**config.mk**
```make
export PLATFORM = asap7
export DESIGN_NAME = act_unit_arbiter
export DESIGN_NICKNAME = d
export VERILOG_FILES = /design/src/rtl/act_pkg.sv /design/src/rtl/act_unit_arbiter_rr.sv /design/src/rtl/act_unit_arbiter.sv
export SDC_FILE = /design/constraint.sdc
export NUM_CORES = 1
export LEC_CHECK = 0
export ABC_AREA = 1
export ABC_CLOCK_PERIOD_IN_PS = 1910
export BUFFER_PORTS_ARGS = -buffer_cell BUFx2_ASAP7_75t_R
export CORE_MARGIN = 1
export CORE_UTILIZATION = 58
export CORNER = WC
export CTS_CLUSTER_DIAMETER = 50
export CTS_CLUSTER_SIZE = 20
export DETAILED_ROUTE_END_ITERATION = 8
export GPL_ROUTABILITY_DRIVEN = 0
export PLACE_DENSITY_LB_ADDON = 0.15
export SLEW_MARGIN = 10
export SYNTH_ARGS = -nofsm -noshare
export SYNTH_HDL_FRONTEND = slang
export SYNTH_SLANG_ARGS = --single-unit
```
**constraint.sdc**
```tcl
# times in ps, capacitances in fF
create_clock -name clk -period 1910 [get_ports clk]
set_input_delay 191 -clock clk [delete_from_list [all_inputs] [get_ports clk]]
set_output_delay 191 -clock clk [all_outputs]
set_load 10 [all_outputs]
```
**src/rtl/act_pkg.sv**
```systemverilog
// Shared types and constants for the activation-unit arbiter.
// FSM encodings, in-flight tag layout and statistics helpers.
package act_pkg;

  localparam int DATA_W_DEF = 20;
  localparam int ID_W       = 3;

  localparam logic [1:0] ST_IDLE  = 2'd0;
  localparam logic [1:0] ST_RUN   = 2'd1;
  localparam logic [1:0] ST_DRAIN = 2'd2;

  localparam logic [2:0] STAT_SEL_BUSY = 3'd7;

  typedef struct packed {
    logic            valid;
    logic [ID_W-1:0] id;
  } tag_t;

  function automatic logic [15:0] sat_inc(
    input logic [15:0] v
  );
    return (v == 16'hFFFF) ? v : v + 16'd1;
  endfunction

endpackage

```
**src/rtl/act_unit_arbiter_rr.sv**
```systemverilog
// Combinational round-robin picker for the activation arbiter.
// Searches cyclically from ptr; the pointer register lives in the parent.
module rr_arbiter
  import act_pkg::*;
#(
  parameter int N  = 4,
  parameter int IW = (N > 1) ? $clog2(N) : 1
) (
  input  logic [N-1:0]  eligible,
  input  logic [IW-1:0] ptr,
  output logic [N-1:0]  grant,
  output logic [IW-1:0] grant_idx,
  output logic          grant_any
);

  localparam int IW1 = IW + 1;

  logic [IW:0] pos;

  // first eligible requester at or after ptr, wrapping at N
  always_comb begin
    grant     = '0;
    grant_idx = '0;
    grant_any = 1'b0;
    pos       = '0;
    for (int k = 0; k < N; k++) begin
      pos = {1'b0, ptr} + IW1'(k);
      if (pos >= IW1'(N)) begin
        pos = pos - IW1'(N);
      end
      if (!grant_any && eligible[pos[IW-1:0]]) begin
        grant_any            = 1'b1;
        grant[pos[IW-1:0]]   = 1'b1;
        grant_idx            = pos[IW-1:0];
      end
    end
  end

endmodule

```
**src/rtl/act_unit_arbiter.sv**
```systemverilog
// Round-robin sequencer sharing one fixed-latency activation unit.
// Optional statistics counters: define ACT_ARB_STATS_EN.
module act_unit_arbiter
  import act_pkg::*;
#(
  parameter int N_REQ  = 4,
  parameter int DATA_W = DATA_W_DEF,
  parameter int LAT    = 3
) (
  input  logic                    clk,
  input  logic                    rst,
  input  logic [N_REQ-1:0]        req_valid,
  input  logic [N_REQ*DATA_W-1:0] req_data,
  output logic [N_REQ-1:0]        req_ready,
  output logic [N_REQ-1:0]        rsp_valid,
  output logic [N_REQ*DATA_W-1:0] rsp_data,
  input  logic [N_REQ-1:0]        rsp_ready,
  output logic                    unit_in_valid,
  output logic [DATA_W-1:0]       unit_in_data,
  input  logic                    unit_out_valid,
  input  logic [DATA_W-1:0]       unit_out_data,
  input  logic                    flush_req,
  output logic                    flush_done,
  output logic                    err,
  output logic [15:0]             stat_cnt,
  input  logic [2:0]              stat_sel
);

  localparam int IW = (N_REQ > 1) ? $clog2(N_REQ) : 1;

  logic [1:0]        state_q;
  logic [1:0]        state_d;
  logic [IW-1:0]     rr_ptr;
  logic [IW-1:0]     next_ptr;
  tag_t              tag_q [LAT+1];
  tag_t              tag_end;
  logic              tags_empty;
  logic              drain_done;
  logic [N_REQ-1:0]  inflight;
  logic [N_REQ-1:0]  eligible;
  logic [N_REQ-1:0]  grant;
  logic [IW-1:0]     grant_idx;
  logic              grant_any;
  logic [N_REQ-1:0]  rsp_valid_q;
  logic [DATA_W-1:0] rsp_q   [N_REQ];
  logic [DATA_W-1:0] req_arr [N_REQ];

  for (genvar i = 0; i < N_REQ; i++) begin : g_pack
    assign req_arr[i] = req_data[i*DATA_W +: DATA_W];
    assign rsp_data[i*DATA_W +: DATA_W] = rsp_q[i];
  end

  assign tag_end   = tag_q[LAT];
  assign rsp_valid = rsp_valid_q;
  assign req_ready = grant;

  // requesters with a tag anywhere in the pipeline are busy
  always_comb begin
    inflight   = '0;
    tags_empty = 1'b1;
    for (int s = 0; s <= LAT; s++) begin
      if (tag_q[s].valid) begin
        tags_empty = 1'b0;
      end
      for (int i = 0; i < N_REQ; i++) begin
        if (tag_q[s].valid && tag_q[s].id == ID_W'(i)) begin
          inflight[i] = 1'b1;
        end
      end
    end
  end

  assign eligible = req_valid & ~inflight & ~rsp_valid_q
                  & {N_REQ{state_q == ST_RUN}};

  rr_arbiter #(
    .N  (N_REQ),
    .IW (IW)
  ) u_rr (
    .eligible  (eligible),
    .ptr       (rr_ptr),
    .grant     (grant),
    .grant_idx (grant_idx),
    .grant_any (grant_any)
  );

  assign next_ptr = (grant_idx == IW'(N_REQ - 1))
                  ? '0 : grant_idx + IW'(1);

  assign drain_done = (state_q == ST_DRAIN) && tags_empty;

  // run/drain sequencing; IDLE is held while flush stays high
  always_comb begin
    state_d = state_q;
    case (state_q)
      ST_IDLE: begin
        if (|req_valid && !flush_req) begin
          state_d = ST_RUN;
        end
      end
      ST_RUN: begin
        if (flush_req) begin
          state_d = ST_DRAIN;
        end else if (tags_empty && !(|req_valid)) begin
          state_d = ST_IDLE;
        end
      end
      ST_DRAIN: begin
        if (tags_empty) begin
          state_d = ST_IDLE;
        end
      end
      default: state_d = ST_IDLE;
    endcase
  end

  // FSM, pointer, unit issue register and error flag
  always_ff @(posedge clk or posedge rst) begin
    if (rst) begin
      state_q       <= ST_IDLE;
      rr_ptr        <= '0;
      flush_done    <= 1'b0;
      unit_in_valid <= 1'b0;
      unit_in_data  <= '0;
      err           <= 1'b0;
    end else begin
      state_q       <= state_d;
      flush_done    <= drain_done;
      unit_in_valid <= grant_any;
      if (grant_any) begin
        unit_in_data <= req_arr[grant_idx];
        rr_ptr       <= next_ptr;
      end
      // only a missing result is flagged; strays are dropped
      if (tag_end.valid && !unit_out_valid) begin
        err <= 1'b1;
      end
    end
  end

  // tag shift register aligned with the unit latency
  always_ff @(posedge clk or posedge rst) begin
    if (rst) begin
      for (int s = 0; s <= LAT; s++) begin
        tag_q[s] <= '0;
      end
    end else begin
      tag_q[0].valid <= grant_any;
      tag_q[0].id    <= ID_W'(grant_idx);
      for (int s = 1; s <= LAT; s++) begin
        tag_q[s] <= tag_q[s-1];
      end
    end
  end

  // capture tagged results and hold until consumed
  always_ff @(posedge clk or posedge rst) begin
    if (rst) begin
      rsp_valid_q <= '0;
      for (int i = 0; i < N_REQ; i++) begin
        rsp_q[i] <= '0;
      end
    end else begin
      for (int i = 0; i < N_REQ; i++) begin
        if (tag_end.valid && unit_out_valid
            && tag_end.id == ID_W'(i)) begin
          rsp_q[i]       <= unit_out_data;
          rsp_valid_q[i] <= 1'b1;
        end else if (rsp_valid_q[i] && rsp_ready[i]) begin
          rsp_valid_q[i] <= 1'b0;
        end
      end
    end
  end

`ifdef ACT_ARB_STATS_EN
  logic [15:0] gcnt [N_REQ];
  logic [15:0] busy_cnt;
  logic [15:0] stat_q;

  // saturating grant and busy counters, cleared by a finished flush
  always_ff @(posedge clk or posedge rst) begin
    if (rst) begin
      busy_cnt <= '0;
      for (int i = 0; i < N_REQ; i++) begin
        gcnt[i] <= '0;
      end
    end else if (flush_done) begin
      busy_cnt <= '0;
      for (int i = 0; i < N_REQ; i++) begin
        gcnt[i] <= '0;
      end
    end else begin
      if (unit_in_valid) begin
        busy_cnt <= sat_inc(busy_cnt);
      end
      for (int i = 0; i < N_REQ; i++) begin
        if (grant[i]) begin
          gcnt[i] <= sat_inc(gcnt[i]);
        end
      end
    end
  end

  // registered readout mux
  always_ff @(posedge clk or posedge rst) begin
    if (rst) begin
      stat_q <= '0;
    end else if (flush_done) begin
      stat_q <= '0;
    end else if (stat_sel == STAT_SEL_BUSY) begin
      stat_q <= busy_cnt;
    end else if (int'(stat_sel) < N_REQ) begin
      stat_q <= gcnt[stat_sel[IW-1:0]];
    end else begin
      stat_q <= '0;
    end
  end

  assign stat_cnt = stat_q;
`else
  logic unused_stat;
  assign unused_stat = ^stat_sel;
  assign stat_cnt    = '0;
`endif

endmodule

```
**asap7_excerpts/config.mk**
```make
# Some lines of asap7/config.mk
# The design's config.mk overrides what is set with ?=.
export DONT_USE_CELLS          = *x1p*_ASAP7* *xp*_ASAP7*
export DONT_USE_CELLS          += SDF* ICG*
export IO_PLACER_H             ?= M4
export IO_PLACER_V             ?= M5
export MIN_ROUTING_LAYER       ?= M2
export MIN_CLK_ROUTING_LAYER   ?= M4
export MAX_ROUTING_LAYER       ?= M7
```
**asap7_excerpts/tech.lef**
```lef
# Some lines of asap7/lef/asap7_tech_1x_201209.lef
LAYER M1
  TYPE ROUTING ;
  DIRECTION VERTICAL ;
  PITCH 0.036 ;
  WIDTH 0.018 ;
END M1
LAYER M2
  TYPE ROUTING ;
  DIRECTION HORIZONTAL ;
  WIDTH 0.018 ;
  PITCH 0.045 0.036 ;
END M2
LAYER M3
  TYPE ROUTING ;
  DIRECTION VERTICAL ;
  PITCH 0.036 ;
  WIDTH 0.018 ;
END M3
LAYER M4
  TYPE ROUTING ;
  DIRECTION HORIZONTAL ;
  PITCH 0.048 ;
  WIDTH 0.024 ;
END M4
LAYER M5
  TYPE ROUTING ;
  DIRECTION VERTICAL ;
  PITCH 0.048 ;
  WIDTH 0.024 ;
END M5
LAYER M6
  TYPE ROUTING ;
  DIRECTION HORIZONTAL ;
  PITCH 0.064 ;
  WIDTH 0.032 ;
END M6
LAYER M7
  TYPE ROUTING ;
  DIRECTION VERTICAL ;
  PITCH 0.064 ;
  WIDTH 0.032 ;
  TYPE ROUTING ;
  DIRECTION VERTICAL ;
END M7
# Some lines of asap7/lef/asap7sc7p5t_28_R_1x_220121a.lef
SITE asap7sc7p5t
  CLASS CORE ;
  SIZE 0.054 BY 0.270 ;
END asap7sc7p5t
```
**asap7_excerpts/setRC.tcl**
```tcl
# Some lines of asap7/setRC.tcl
# Resistance in kohm and capacitance in fF, per um of wire. Final timing uses extracted values instead.
set_layer_rc -layer M2 -resistance 4.62311E-02 -capacitance 1.84542E-01
set_layer_rc -layer M3 -resistance 3.63251E-02 -capacitance 1.53955E-01
set_layer_rc -layer M4 -resistance 2.03083E-02 -capacitance 1.89434E-01
set_layer_rc -layer M5 -resistance 1.93005E-02 -capacitance 1.71593E-01
set_layer_rc -layer M6 -resistance 1.18619E-02 -capacitance 1.76146E-01
set_layer_rc -layer M7 -resistance 1.25311E-02 -capacitance 1.47030E-01
set_wire_rc -signal -resistance 3.23151E-02 -capacitance 1.73323E-01
set_wire_rc -clock -resistance 5.13971E-02 -capacitance 1.44549E-01
```
**asap7_excerpts/cells.lib**
```liberty
/* An excerpt, not the whole library; the values are those that the flow read. Cells: for some kinds
   of gate, the type with the most instances after synthesis of the first run. It also covers part
   of the worst setup path after synthesis of the first run. Delay tables are given for some arcs of
   that path, cut to the rows and columns near its slews and loads. The other tables are samples,
   cut to their first index points. All files have the units and conditions of the first. Everything
   else is left out. */
/* asap7/lib/NLDM/asap7sc7p5t_INVBUF_RVT_SS_nldm_220122.lib.gz */
library (asap7sc7p5t_INVBUF_RVT_SS_nldm_211120) {
  delay_model : table_lookup;
  capacitive_load_unit (1,ff);
  leakage_power_unit : "1pW";
  time_unit : "1ps";
  voltage_unit : "1V";
  nom_temperature : 100;
  nom_voltage : 0.63;
  operating_conditions (PVT_0P63V_100C) {
    process : 1;
    temperature : 100;
    voltage : 0.63;
  }
  lu_table_template (delay_template_7x7_x1) {
    variable_1 : input_net_transition;
    variable_2 : total_output_net_capacitance;
  }
  cell (INVx1_ASAP7_75t_R) {
    area : 0.04374;
    leakage_power () {
      value : 707.158;
    }
    pin (Y) {
      direction : output;
      function : "!A";
      max_capacitance : 46.08;
    }
    pin (A) {
      direction : input;
      capacitance : 0.578766;
      rise_capacitance : 0.578766;
      fall_capacitance : 0.578112;
    }
  }
  cell (INVx2_ASAP7_75t_R) {
    area : 0.05832;
    pin (Y) {
      direction : output;
      function : "!A";
      max_capacitance : 92.16;
      timing () {
        related_pin : "A";
        timing_sense : negative_unate;
        timing_type : combinational;
        cell_rise (delay_template_7x7_x1) {
          index_1 ("40, 80");
          index_2 ("1.44, 2.88");
          values ( \
            "19.1038, 26.0429", \
            "25.2373, 34.8508" \
          );
        }
      }
    }
    pin (A) {
      direction : input;
      capacitance : 1.10936;
      rise_capacitance : 1.10936;
      fall_capacitance : 1.10765;
    }
  }
}
/* asap7/lib/NLDM/asap7sc7p5t_OA_RVT_SS_nldm_211120.lib.gz */
library (asap7sc7p5t_OA_RVT_SS_nldm_211120) {
  lu_table_template (delay_template_7x7_x1) {
    variable_1 : input_net_transition;
    variable_2 : total_output_net_capacitance;
  }
  cell (OAI21x1_ASAP7_75t_R) {
    area : 0.11664;
    pin (Y) {
      direction : output;
      function : "(!A1 * !A2) + (!B)";
      max_capacitance : 46.08;
      timing () {
        related_pin : "A2";
        timing_sense : negative_unate;
        timing_type : combinational;
        cell_fall (delay_template_7x7_x1) {
          index_1 ("40, 80, 160");
          index_2 ("2.88, 5.76");
          values ( \
            "29.7873, 42.5537", \
            "38.1555, 52.697", \
            "50.472, 68.7485" \
          );
        }
      }
    }
    pin (A1) {
      direction : input;
      capacitance : 1.02824;
      rise_capacitance : 1.02824;
      fall_capacitance : 1.01848;
    }
    pin (A2) {
      direction : input;
      capacitance : 0.874367;
      rise_capacitance : 0.874367;
      fall_capacitance : 0.872499;
    }
    pin (B) {
      direction : input;
      capacitance : 1.16756;
      rise_capacitance : 1.16664;
      fall_capacitance : 1.16756;
    }
  }
}
/* asap7/lib/NLDM/asap7sc7p5t_SEQ_RVT_SS_nldm_220123.lib */
library (asap7sc7p5t_SEQ_RVT_SS_nldm_220123) {
  power_lut_template (passive_power_template_7x1) {
    variable_1 : input_transition_time;
  }
  cell (DFFASRHQNx1_ASAP7_75t_R) {
    area : 0.37908;
    leakage_power () {
      value : 4004.39;
    }
    pin (QN) {
      direction : output;
      function : "IQN";
      max_capacitance : 46.08;
    }
    pin (CLK) {
      direction : input;
      capacitance : 0.433982;
      rise_capacitance : 0.433982;
      fall_capacitance : 0.433396;
      internal_power () {
        when : "(!D * !RESETN * !SETN * !QN)";
        rise_power (passive_power_template_7x1) {
          index_1 ("5, 10");
          values ( \
            "0.212268, 0.210696" \
          );
        }
      }
    }
    pin (D) {
      direction : input;
      capacitance : 0.527811;
      rise_capacitance : 0.527811;
      fall_capacitance : 0.521693;
    }
    pin (RESETN) {
      direction : input;
      capacitance : 0.704025;
      rise_capacitance : 0.704025;
      fall_capacitance : 0.701066;
    }
    pin (SETN) {
      direction : input;
      capacitance : 1.02641;
      rise_capacitance : 1.02641;
      fall_capacitance : 1.0259;
    }
    ff (IQN,IQNN) {
      clear : "!SETN";
      clocked_on : "CLK";
      next_state : "!D";
      preset : "!RESETN";
    }
  }
}
/* asap7/lib/NLDM/asap7sc7p5t_SIMPLE_RVT_SS_nldm_211120.lib.gz */
library (asap7sc7p5t_SIMPLE_RVT_SS_nldm_211120) {
  lu_table_template (delay_template_7x7_x1) {
    variable_1 : input_net_transition;
    variable_2 : total_output_net_capacitance;
  }
  cell (NAND2x2_ASAP7_75t_R) {
    area : 0.1458;
    pin (Y) {
      direction : output;
      function : "(!A) + (!B)";
      max_capacitance : 92.16;
      timing () {
        related_pin : "A";
        timing_sense : negative_unate;
        timing_type : combinational;
        cell_rise (delay_template_7x7_x1) {
          index_1 ("20, 40, 80");
          index_2 ("1.44, 2.88");
          values ( \
            "20.1572, 24.9434", \
            "26.9107, 32.4294", \
            "36.1558, 43.7543" \
          );
        }
      }
    }
    pin (A) {
      direction : input;
      capacitance : 1.79122;
      rise_capacitance : 1.79122;
      fall_capacitance : 1.73033;
    }
    pin (B) {
      direction : input;
      capacitance : 1.91095;
      rise_capacitance : 1.91095;
      fall_capacitance : 1.90864;
    }
  }
  cell (NOR2x1_ASAP7_75t_R) {
    area : 0.08748;
    leakage_power () {
      value : 1352.53;
    }
    pin (Y) {
      direction : output;
      function : "(!A * !B)";
      max_capacitance : 46.08;
    }
    pin (A) {
      direction : input;
      capacitance : 0.940205;
      rise_capacitance : 0.913092;
      fall_capacitance : 0.940205;
    }
    pin (B) {
      direction : input;
      capacitance : 0.955654;
      rise_capacitance : 0.955654;
      fall_capacitance : 0.953931;
    }
  }
  cell (NOR2x2_ASAP7_75t_R) {
    area : 0.1458;
    pin (Y) {
      direction : output;
      function : "(!A * !B)";
      max_capacitance : 92.16;
      timing () {
        related_pin : "B";
        timing_sense : negative_unate;
        timing_type : combinational;
        cell_fall (delay_template_7x7_x1) {
          index_1 ("10, 20, 40, 80");
          index_2 ("2.88, 5.76");
          values ( \
            "15.7406, 22.9417", \
            "19.4243, 26.5561", \
            "25.9905, 34.0992", \
            "35.3628, 46.5631" \
          );
        }
      }
    }
    pin (A) {
      direction : input;
      capacitance : 1.81013;
      rise_capacitance : 1.75854;
      fall_capacitance : 1.81013;
    }
    pin (B) {
      direction : input;
      capacitance : 1.92722;
      rise_capacitance : 1.92722;
      fall_capacitance : 1.9247;
    }
  }
}
```
=== Yosys cells after proc, flatten, opt, wreduce, memory -nomap -nowiden ===
Index checks and enable logic that the tools add are counted.

* Add/sub/neg operators: 8
* Magnitude comparators: 13
* Reduce and logical (&&, ||, !) cells: 53
* Bitwise gates (word level): 9
* Mux-type cells: 69
* Eq/ne operators: 18

{| class="wikitable"
|+ Operator list
! cell !! number
|-
| 20-bit binary-select mux with 2-bit select || 1
|-
| 1-bit two-way mux || 40
|-
| 20-bit two-way mux || 2
|-
| 1-bit logical AND || 36
|-
| 2-bit two-way mux || 13
|-
| 2-bit equality test (second input constant) || 10
|-
| 4-bit two-way mux || 4
|-
| 4-bit AND || 3
|-
| 3-bit >= comparator (second input constant) || 4
|-
| 3-bit zero test || 4
|-
| 2-bit by 3-bit less-than comparator with 1-bit output (second input constant) || 4
|-
| 4-bit bitwise OR || 3
|-
| 2-bit by 1-bit equality test with 1-bit output (second input constant) || 5
|-
| 1-bit binary-select mux with 2-bit select || 4
|-
| 1-bit demux with 2-bit select || 4
|-
| 2-bit by 1-bit >= comparator with 1-bit output (second input constant) || 4
|-
| 4-bit NOT || 2
|-
| 2-bit nonzero test || 4
|-
| 2-bit by 1-bit subtractor with 2-bit output (second input constant) || 4
|-
| 2-bit by 2-bit adder with 3-bit output (second input constant) || 2
|-
| 1-bit zero test || 6
|-
| 2-bit case mux with 3 select lines || 1
|-
| 2-bit != test (second input constant) || 2
|-
| 4-bit OR reduction || 1
|-
| other kinds (7) || 7
|}

* Input bits: 115
* Register bits after elaboration: 122
* Logic and storage cells: 191

=== Longest topological paths before layout ===
Gate-level depths: netlist of the first run.

* Depth in word-level cells: 26
* Gate-level depth with buffers: 16
* Mapped depth without buffers: 15

=== Cells and area by module ===
From an unflattened synthesis of the first run, not the netlist that was laid out.

* Cells, all modules: 744
* Area total of the unflattened synthesis: 102.731 µm²

{| class="wikitable"
|+ By module, submodules not included
! module !! area an instance (µm²) !! sequential area each (µm²) !! cells each !! instances
|-
| act_unit_arbiter || 94.318 || 46.248 || 665 || 1
|-
| rr_arbiter || 8.413 || 0.000 || 79 || 1
|}

=== Worst setup path after synthesis of the first run ===
Ideal clock, no wire load.

* Kind: input port to output port
* Start point: input port req_valid[2]
* End point: output port req_ready[3]
* Data arrival time: 590.9 ps
* Buffers on the path: 1
* Stages on the path: 12
* Slack: 1,128.1 ps
* Cells stage by stage: NAND2x1 -> NOR2x1 -> NAND2x2 -> OAI21x1 -> AOI21x1 -> OAI21x1 -> INVx2 -> AOI21x1 -> INVx1 -> NOR2x2 -> BUFx4f -> NOR2x1

* Word-level cells in the longest chain between the ends: 15
* Elaborated cells on any way between the ends: 27
* Classes of those cells: mux (15); bitwise (6); reduce/logical (6)

{| class="wikitable"
|+ Ends and longest elaborated chain
! what !! RTL line !! RTL
|-
| start: declaration || act_unit_arbiter.sv:12 || <nowiki>input logic [N_REQ-1:0] req_valid,</nowiki>
|-
| 4-bit AND (*) (2 in a row) || act_unit_arbiter.sv:73 || <nowiki>assign eligible = req_valid & ~inflight & ~rsp_valid_q</nowiki>
|-
| 4-bit AND (*) || act_unit_arbiter.sv:74 || <nowiki>& {N_REQ{state_q == ST_RUN}};</nowiki>
|-
| 1-bit binary-select mux with 2-bit select || act_unit_arbiter_rr.sv:31 || <nowiki>if (!grant_any && eligible[pos[IW-1:0]]) begin</nowiki>
|-
| 1-bit two-way mux (not written as such) || act_unit_arbiter_rr.sv:31 ||
|-
| 1-bit two-way mux || act_unit_arbiter_rr.sv:31 ||
|-
| 1-bit zero test || act_unit_arbiter_rr.sv:31 ||
|-
| 1-bit logical AND || act_unit_arbiter_rr.sv:31 ||
|-
| 1-bit two-way mux || act_unit_arbiter_rr.sv:31 ||
|-
| 1-bit zero test || act_unit_arbiter_rr.sv:31 ||
|-
| 1-bit logical AND || act_unit_arbiter_rr.sv:31 ||
|-
| 1-bit two-way mux || act_unit_arbiter_rr.sv:31 ||
|-
| 1-bit zero test || act_unit_arbiter_rr.sv:31 ||
|-
| 1-bit logical AND || act_unit_arbiter_rr.sv:31 ||
|-
| 4-bit two-way mux (*) || act_unit_arbiter_rr.sv:31 ||
|-
| end: declaration || act_unit_arbiter.sv:14 || <nowiki>output logic [N_REQ-1:0] req_ready,</nowiki>
|}

Mark *: on every way between the ends. The rest lies on a longest branch, timed or not. The select of a mux whose other input is x is not followed.

=== Worst setup path in the final report of the first run ===
* Start point: register rr_ptr[0]
* End point: output port req_ready[2]

* Word-level cells in the longest chain between the ends: 14
* Elaborated cells on any way between the ends: 59
* Classes of those cells: add/sub (7); order compare (12); mux (27); bitwise (3); reduce/logical (10)

{| class="wikitable"
|+ Ends and longest elaborated chain
! what !! RTL line !! RTL
|-
| start: declaration || act_unit_arbiter.sv:33 || <nowiki>logic [IW-1:0] rr_ptr;</nowiki>
|-
| start signal: assignment || act_unit_arbiter.sv:132 || <nowiki>rr_ptr <= next_ptr;</nowiki>
|-
| parallel branches: the longest is 13 deep, another holds 2-bit by 1-bit adder with 3-bit output || -- ||
|-
| 4-bit two-way mux (*) || act_unit_arbiter_rr.sv:31 ||
|}

Mark *: on every way between the ends. The select of a mux whose other input is x is not followed.

=== Cells and area after synthesis of the first run, for the excerpt's cell types ===
{| class="wikitable"
|+ Cells by type
! cell type !! number !! area of all instances (µm²)
|-
| NOR2x1 || 140 || 12.247
|-
| INVx1 || 128 || 5.599
|-
| DFFASRHQNx1 || 122 || 46.248
|-
| OAI21x1 || 55 || 6.415
|-
| INVx2 || 8 || 0.467
|-
| NAND2x2 || 7 || 1.021
|-
| NOR2x2 || 7 || 1.021
|-
| types not in the excerpt (27) || 333 || 36.158
|-
| all cells || 800 || 109.175
|}

=== Cell delays on the worst setup path before layout of the first run ===
Ideal clock, no wire load.

* Kind: input port to output port
* Input arrival: 191.0 ps

{| class="wikitable"
|+ Arc by arc
! cell type !! pins !! edges !! input transition (ps) !! load capacitance (fF) !! arc delay (ps)
|-
| NAND2x1 || B -> Y || fall -> rise || 0.0 || 0.91 || 12.1
|-
| NOR2x1 || A -> Y || rise -> fall || 31.4 || 1.73 || 26.7
|-
| NAND2x2 || A -> Y || fall -> rise || 31.8 || 2.64 || 28.5
|-
| OAI21x1 || A1 -> Y || rise -> fall || 32.8 || 2.64 || 26.4
|-
| AOI21x1 || A2 -> Y || fall -> rise || 47.2 || 2.66 || 37.8
|-
| OAI21x1 || A2 -> Y || rise -> fall || 52.7 || 3.59 || 35.7
|-
| INVx2 || A -> Y || fall -> rise || 45.7 || 2.46 || 25.2
|-
| AOI21x1 || A1 -> Y || rise -> fall || 29.4 || 1.75 || 23.6
|-
| INVx1 || A -> Y || fall -> rise || 27.7 || 1.93 || 25.9
|-
| NOR2x2 || B -> Y || rise -> fall || 34.4 || 5.05 || 30.1
|-
| BUFx4f || A -> Y || fall -> fall || 35.3 || 10.53 || 47.8
|-
| NOR2x1 || B -> Y || fall -> rise || 33.3 || 10.00 || 80.1
|}

* Data arrival time: 590.9 ps
* Required time: 1,719.0 ps
* Slack: 1,128.1 ps

==> results.json, run 1 <==
{
  "m4_length_um": 320,
  "fin_nets": 1237,
  "vdd_drop_max_v": 0.00225,
  "clk_pin_slew_ps": 22,
  "holdCritPathClass": "flop to flop",
  "port_buffers": 222,
  "grt_max_degree": 79,
  "start_kind": "flop",
  "clk_path_buf_depth": 2,
  "p_leak_nw": 1160,
  "finalSetupViolations": 0,
  "postRouteAntennaNets": 0,
  "max_slew.worst_pin.slew_ps": 272,
  "clock_latency_ps": 122,
  "reg2reg_depth": 11,
  "ctsHoldBuffers": 0,
  "endpoint_kind": "output port",
  "first_global_vias": 7278,
  "synth_cells": 800,
  "top_usage_layer": "M2",
  "die_area_um2": 247,
  "numCtsBuffers": 17,
  "multi_input_area_um2": 50.0,
  "rows": 50,
  "syn-mean-instance-area_um2": 0.136,
  "synth.distinct_cells": 34,
  "die_w_um": 15.7,
  "grt_util_m3": 0.195,
  "finalSetupTns_ps": 0,
  "wl_per_cell_um": 1.73,
  "drt_first_iter_violations": 162,
  "max_stage_delay_ps": 165,
  "dr.pass1.iters": 3,
  "track_usage": 0.107,
  "regToRegSetupSlack_ps": 998,
  "root_buffer": "BUFx4",
  "rr_endpoint": "unit_in_data[6]$_DFFE_PP0P_",
  "period_share": 0.545,
  "slew_headroom": 0.151,
  "syn_area_um2": 109,
  "place_ws_ps": 984,
  "hold_depth": 1,
  "grt_util_m2": 0.244,
  "place_hpwl_um": 1650,
  "worstHoldEndpoint": "tag_end[0]$_DFF_PP0_",
  "syn_to_final_growth_pct": 23.1,
  "overflow": 0,
  "dpl-instance-area_um2": 129,
  "rsz0062_at_grt": "false",
  "viasPerCell": 6.23,
  "fin_total_pwr_mw": 0.625,
  "p_per_area_nw_per_um2": 4650,
  "holdCritStartpoint": "tag_q[4]$_DFF_PP0_",
  "synth_top_area_cell": "DFFASRHQNx1",
  "pin_count": 242,
  "cts_repair_resize_count": 0,
  "routed-wl-m3_um": 963,
  "status": "finished, final reports clean",
  "cp.arrival_ps": 850,
  "crit-reg2reg-launch": "rr_ptr[0]$_DFFE_PP0P_",
  "path_class": "flop to output port",
  "seq_area_frac_synth": 0.424,
  "core_area_um2": 184,
  "hold_violations": 0,
  "setup_ws_ps": 869,
  "initial_core_util": 0.592,
  "cts_sinks": 122,
  "crit_fanout": 41,
  "vias": 7688,
  "yosysTopAreaCellShare": 0.424,
  "regArea_um2": 46.2,
  "drive_gt1_frac": 0.266,
  "fmax_mhz": 961,
  "cts.htree.levels": 4,
  "cts_setup_buffers": 0,
  "drv_cap": 0,
  "m2_length_um": 742,
  "synth_area_leaders": "DFFASRHQNx1 42%, NOR2x1 11%, NAND3x1 7.6%",
  "path_cells": "INVx2, OAI21x1, AOI21x1, NOR2x1, AOI21x1, OAI21x1, BUFx5, NAND2x2, INVx3, NOR2x2, BUFx2",
  "ys_seq_elements": 122,
  "drt_wl_total_um": 2140,
  "crit_slowest_cell": "DFFASRHQNx1",
  "ys_warn_count": 1,
  "fin_area_um2": 134,
  "nFillCells": 1018,
  "critical_path_required_ps": 1719,
  "cts_tree": "built",
  "die_y_um": 15.7,
  "drc": 0,
  "antenna_cells": 0,
  "clock-skew-final_ps": 8.26,
  "period_minus_slack_ps": 1041,
  "global_route.usage.m4": 0.0558,
  "maxSlewViolCount": 0,
  "grt_pass1_wl_um": 3470
}
[worst max-delay path by stage]
stage	startpoint	endpoint	slack (ps)	cells after the start
6_report	rr_ptr[0]$_DFFE_PP0P_	req_ready[2]	869	11
5_1_grt	rr_ptr[0]$_DFFE_PP0P_	req_ready[2]	838	11
4_1_cts	rr_ptr[0]$_DFFE_PP0P_	req_ready[2]	877	11
3_5_place_dp	req_valid[3]	unit_in_data[11]$_DFFE_PP0P_	984	14
3_3_place_gp	req_valid[0]	unit_in_data[12]$_DFFE_PP0P_	989	15
2_1_floorplan	req_valid[2]	req_ready[3]	1128	12
[power breakdown]
part	internal (mW)	leakage, nW	switching (mW)	total, mW
logic	0.134	765	0.296	0.431
clock network	0.0390	101	0.0243	0.0634
registers	0.106	290	0.0249	0.131
total	0.279	1160	0.345	0.625
[layout make-up]
cell class,instances,share of cell area
multi-input cells,466,0.372
tie cells,138,0.0449
clock inverters,8,0.00651
clock buffers,23,0.0330
flip-flops and latches,122,0.344
well taps,100,0.0217
inverters,144,0.0501
repair buffers,233,0.127
[flip-flops by register name, indices dropped and copies added (netlist names)]
register      flops
rsp_data         80
tag_end           3
rr_ptr            2
err               1
flush_done        1
rsp_valid         4
tag_q             9
state_q           2
unit_in_data     20
[cells in the final DEF (no fill, tap or decap), types with 8 or more instances in the layout]
cell type      n
NOR2x1       140
TIELOx1       16
INVx1        127
BUFx2        231
NOR3x1         8
DFFASRHQNx1  122
BUFx10        20
OAI21x1       55
NAND2x1       20
NAND3x1       52
INVx3         11
AO21x1        89
AOI21x1       70
TIEHIx1      122
[worst max-delay path: cells and delay by family, from the launching register on]
family / cells / cell delay (ps)
simple gates: 3 / 119
flops: 1 / 165
buf+inv: 4 / 270
compound gates: 4 / 147
[layer usage]
metal	up-vias	part of all wire
M1	2997	-
M2	4041	0.35
M3	534	0.45
M4	116	0.15
M5	0	0.051
M6	0	0
M7	-	0
[cell usage after synthesis]
cell,number
OAI21x1,55
NOR3x1,8
DFFASRHQNx1,122
AO21x1,89
AOI21x1,70
AND3x1,4
OA21x2,1
INVx3,6
BUFx2,42
OR3x1,3
BUFx6f,9
AND4x1,1
NAND2x1,20
AND2x2,2
AO32x1,1
XOR2x2,1
INVx1,128
NOR2x1,140
BUFx3,4
BUFx4f,6
OR2x2,1
TIELOx1,1
BUFx8,2
BUFx5,3
INVx4,2
AOI22x1,1
OR4x1,1
NAND3x1,52
TIEHIx1,1
OA211x2,1
NOR2x2,7
INVx2,8
NAND2x2,7
NAND3x2,1
[per-stage QoR]
stage          hold WS, ps  cells   util
2_1_floorplan          101    936      -
3_3_place_gp           102   1203  0.700
3_5_place_dp           102   1203  0.700
4_1_cts                101   1234  0.729
5_1_grt               96.0   1234  0.729
6_report              99.7   1234  0.729
[cells by family (layout without fill, tap and decap cells)]
kind of cell	Yosys count	count (layout)	share of synthesized area
XOR/XNOR	1	1	0.00147
other	2	138	0.000801
AO/OA/AOI/OAI	218	218	0.209
buffers and inverters	210	408	0.117
AND/OR/NAND/NOR	247	247	0.248
flip-flops	122	122	0.424
Power figures use the tool's default switching activity.
==> inputs of run 2 (changes only) <==
- ABC_AREA: 1 -> 0
- ABC_CLOCK_PERIOD_IN_PS: 1910 -> 890
- CORE_UTILIZATION: 58 -> 47
- clock period: 1910 -> 890 ps (I/O delays scaled with it)
==> run 2 against run 1 <==
  * Design area shrank 10%
  * Hold slack got worse by 94 ps
  * Global-route usage decreased by 0.90 points
  * Register-to-register slack got worse by 800 ps
  * Setup slack got worse by 770 ps
  * Highest routed layer unchanged
  * Non-clock buffer count grew 8
  * Core utilization fell by 12 points
  * Sequential cell count unchanged
  * Critical path depth decreased by 4
  * Synthesized cell count decreased by 17%
  * Sequential power up 110%
==> results.json, run 2 <==
{
  "rows": 52,
  "holdCritPathClass": "input pin to async pin",
  "wl_per_cell_um": 1.90,
  "cts_sinks": 122,
  "clock-skew-final_ps": 8.23,
  "syn_area_um2": 94.0,
  "overflow": 0,
  "drt_first_iter_violations": 143,
  "period_share": 0.884,
  "finalSetupTns_ps": 0,
  "p_per_area_nw_per_um2": 7950,
  "p_int_mw": 0.498,
  "numCtsBuffers": 17,
  "cts_setup_buffers": 0,
  "dr.pass1.iters": 4,
  "fin_total_pwr_mw": 0.961,
  "antenna_cells": 0,
  "grt_max_degree": 68,
  "initial_core_util": 0.475,
  "drv_cap": 0,
  "synth_top_area_cell": "DFFASRHQNx1",
  "m2_length_um": 785,
  "endpoint_kind": "output port",
  "place_ws_ps": 216,
  "fmax_mhz": 1270,
  "routed-wl-m3_um": 950,
  "yosysTopAreaCellShare": 0.492,
  "first_global_vias": 6772,
  "final_common_cell": "BUFx2",
  "yosysMostFrequentCell": "DFFASRHQNx1",
  "synth_cells": 666,
  "fin_nets": 1116,
  "drive_gt1_frac": 0.401,
  "die_area_um2": 261,
  "route.top_layer_used": "M5",
  "grt_pass1_wl_um": 3300,
  "path_class": "flop to output port",
  "clk_pin_slew_ps": 22,
  "p_leak_nw": 1110,
  "setup_ws_ps": 103,
  "synth_common_cells": "122 x DFFASRHQNx1, 117 x INVx1, 104 x NAND2x1",
  "status": "finished, final reports clean",
  "start_kind": "flop",
  "cts.htree.levels": 4,
  "cts_tree": "built",
  "drt_wl_total_um": 2120,
  "max_slew.worst_pin.slew_ps": 250,
  "core_area_um2": 198,
  "synth.distinct_cells": 33,
  "m4_length_um": 191,
  "pin_count": 242,
  "switchingPower_mw": 0.462,
  "cp.arrival_ps": 698,
  "track_usage": 0.0983,
  "clock_latency_ps": 121,
  "syn-mean-instance-area_um2": 0.141,
  "period_minus_slack_ps": 787,
  "synth_area_leaders": "DFFASRHQNx1 49%, NAND2x1 9.7%, OA21x2 8.9%",
  "ys_seq_elements": 122,
  "seq_area_frac_synth": 0.492,
  "finalSetupViolations": 0,
  "viasPerCell": 6.45,
  "ctsHoldBuffers": 8,
  "root_buffer": "BUFx4",
  "place_hpwl_um": 1560,
  "vdd_drop_max_v": 0.00227,
  "crit_fanout": 14,
  "sw_frac_of_total": 0.480,
  "maxSlewViolCount": 0,
  "ys.flop_type": "DFFASRHQNx1",
  "drc": 0,
  "syn_to_final_growth_pct": 28.5,
  "critical_path_required_ps": 801,
  "cts_repair_resize_count": 0,
  "hold_violations": 0,
  "p_clk_frac": 0.141,
  "vias": 7216,
  "multi_input_area_um2": 36.8,
  "slew_headroom": 0.220,
  "die_y_um": 16.1,
  "ys_async_sr_fraction": 1.00,
  "port_buffers": 222,
  "seqPwrFrac": 0.284,
  "postRouteAntennaNets": 0,
  "nFillCells": 1170,
  "rsz0062_at_grt": "false",
  "clk_path_buf_depth": 2,
  "largest_reg_flops": 80,
  "final_util": 0.611,
  "ys_warn_count": 1,
  "die_w_um": 16.1,
  "pwr-share-comb": 0.575,
  "regArea_um2": 46.2,
  "layout_common_cells": "239 x BUFx2, 122 x DFFASRHQNx1, 122 x TIEHIx1, 116 x INVx1, 104 x NAND2x1"
}
-- run 2: changes by cell type in the layout (fill, tap and decap cells not counted), sizes merged, moves of 9 or more --
| cell | delta |
|---|---|
| AND4 | +47 |
| AO21 | -48 |
| AOI21 | -70 |
| BUF | +9 |
| INV | -14 |
| NAND2 | +78 |
| NAND3 | -51 |
| NOR2 | -142 |
| OA21 | +81 |
| OA221 | +20 |
| OAI21 | -50 |
| OR3 | +10 |
-- run 2: path summary, 6_finish.rpt --
kind | from | endpoint | slack [ps] | cells past startpoint
min reg2reg | tag_q[4]$_DFF_PP0_ | tag_end[0]$_DFF_PP0_ | 89 | 1
max reg2reg | state_q[0]$_DFFE_PP0P_ | unit_in_data[0]$_DFFE_PP0P_ | 203 | 7
max | state_q[0]$_DFFE_PP0P_ | req_ready[1] | 103 | 7
min in group clk | rsp_ready[0] | rsp_valid[0]$_DFFE_PP0P_ | 6 | 3
min | rst | unit_in_data[15]$_DFFE_PP0P_ | 5 | 2
max in group asynchronous | rst | rsp_data[13]$_DFFE_PP0P_ | 649 | 3
-- run 2: cells by family after synthesis --
family	after synthesis	synth area share
compound gates	157	0.196
buf+inv	190	0.116
flops	122	0.492
other cells	2	0.000930
simple gates	195	0.195
-- run 2: cell type report --
cell class / count / share of cell area
Timing Repair Buffer: 241 / 0.146
Tie cell: 138 / 0.0499
Clock inverter: 8 / 0.00567
Tap cell: 104 / 0.0251
Sequential cell: 122 / 0.383
Inverter: 129 / 0.0487
Multi-Input combinational cell: 352 / 0.305
Clock buffer: 24 / 0.0370
-- run 2: power by group through the flow --
stage          Combinational (mW)  Clock, mW  Sequential [mW]
2_1_floorplan               0.478          0            0.269
3_3_place_gp                0.552          0            0.274
3_5_place_dp                0.554          0            0.274
4_1_cts                     0.556      0.138            0.272
5_1_grt                     0.572      0.142            0.277
6_report                    0.553      0.136            0.272
-- run 2: routing by layer --
layer | global-route usage | up-vias
M7 | 0 | -
M6 | 0 | 0
M5 | 0.0576 | 0
M4 | 0.0284 | 176
M3 | 0.178 | 486
M2 | 0.225 | 3854
M1 | - | 2700
-- run 2: metrics by stage --
| stage | hold WS [ps] | area, um2 | std cells |
|---|---|---|---|
| after floorplan | 81.5 | 100 | 802 |
| after global placement | 90.9 | 115 | 1078 |
| after detailed placement | 91.6 | 115 | 1078 |
| after CTS | 3.35 | 121 | 1118 |
| after global routing | 1.27 | 121 | 1118 |
| final | 5.39 | 121 | 1118 |
-- run 2: worst max-delay path, stage by stage, from the launching register on --
cell and delay, ps:
DFFASRHQNx1 118, INVx2 34, AND4x1 59, AND5x1 71, OA211x2 43, OR4x1 125
AND2x4 64, BUFx2 59
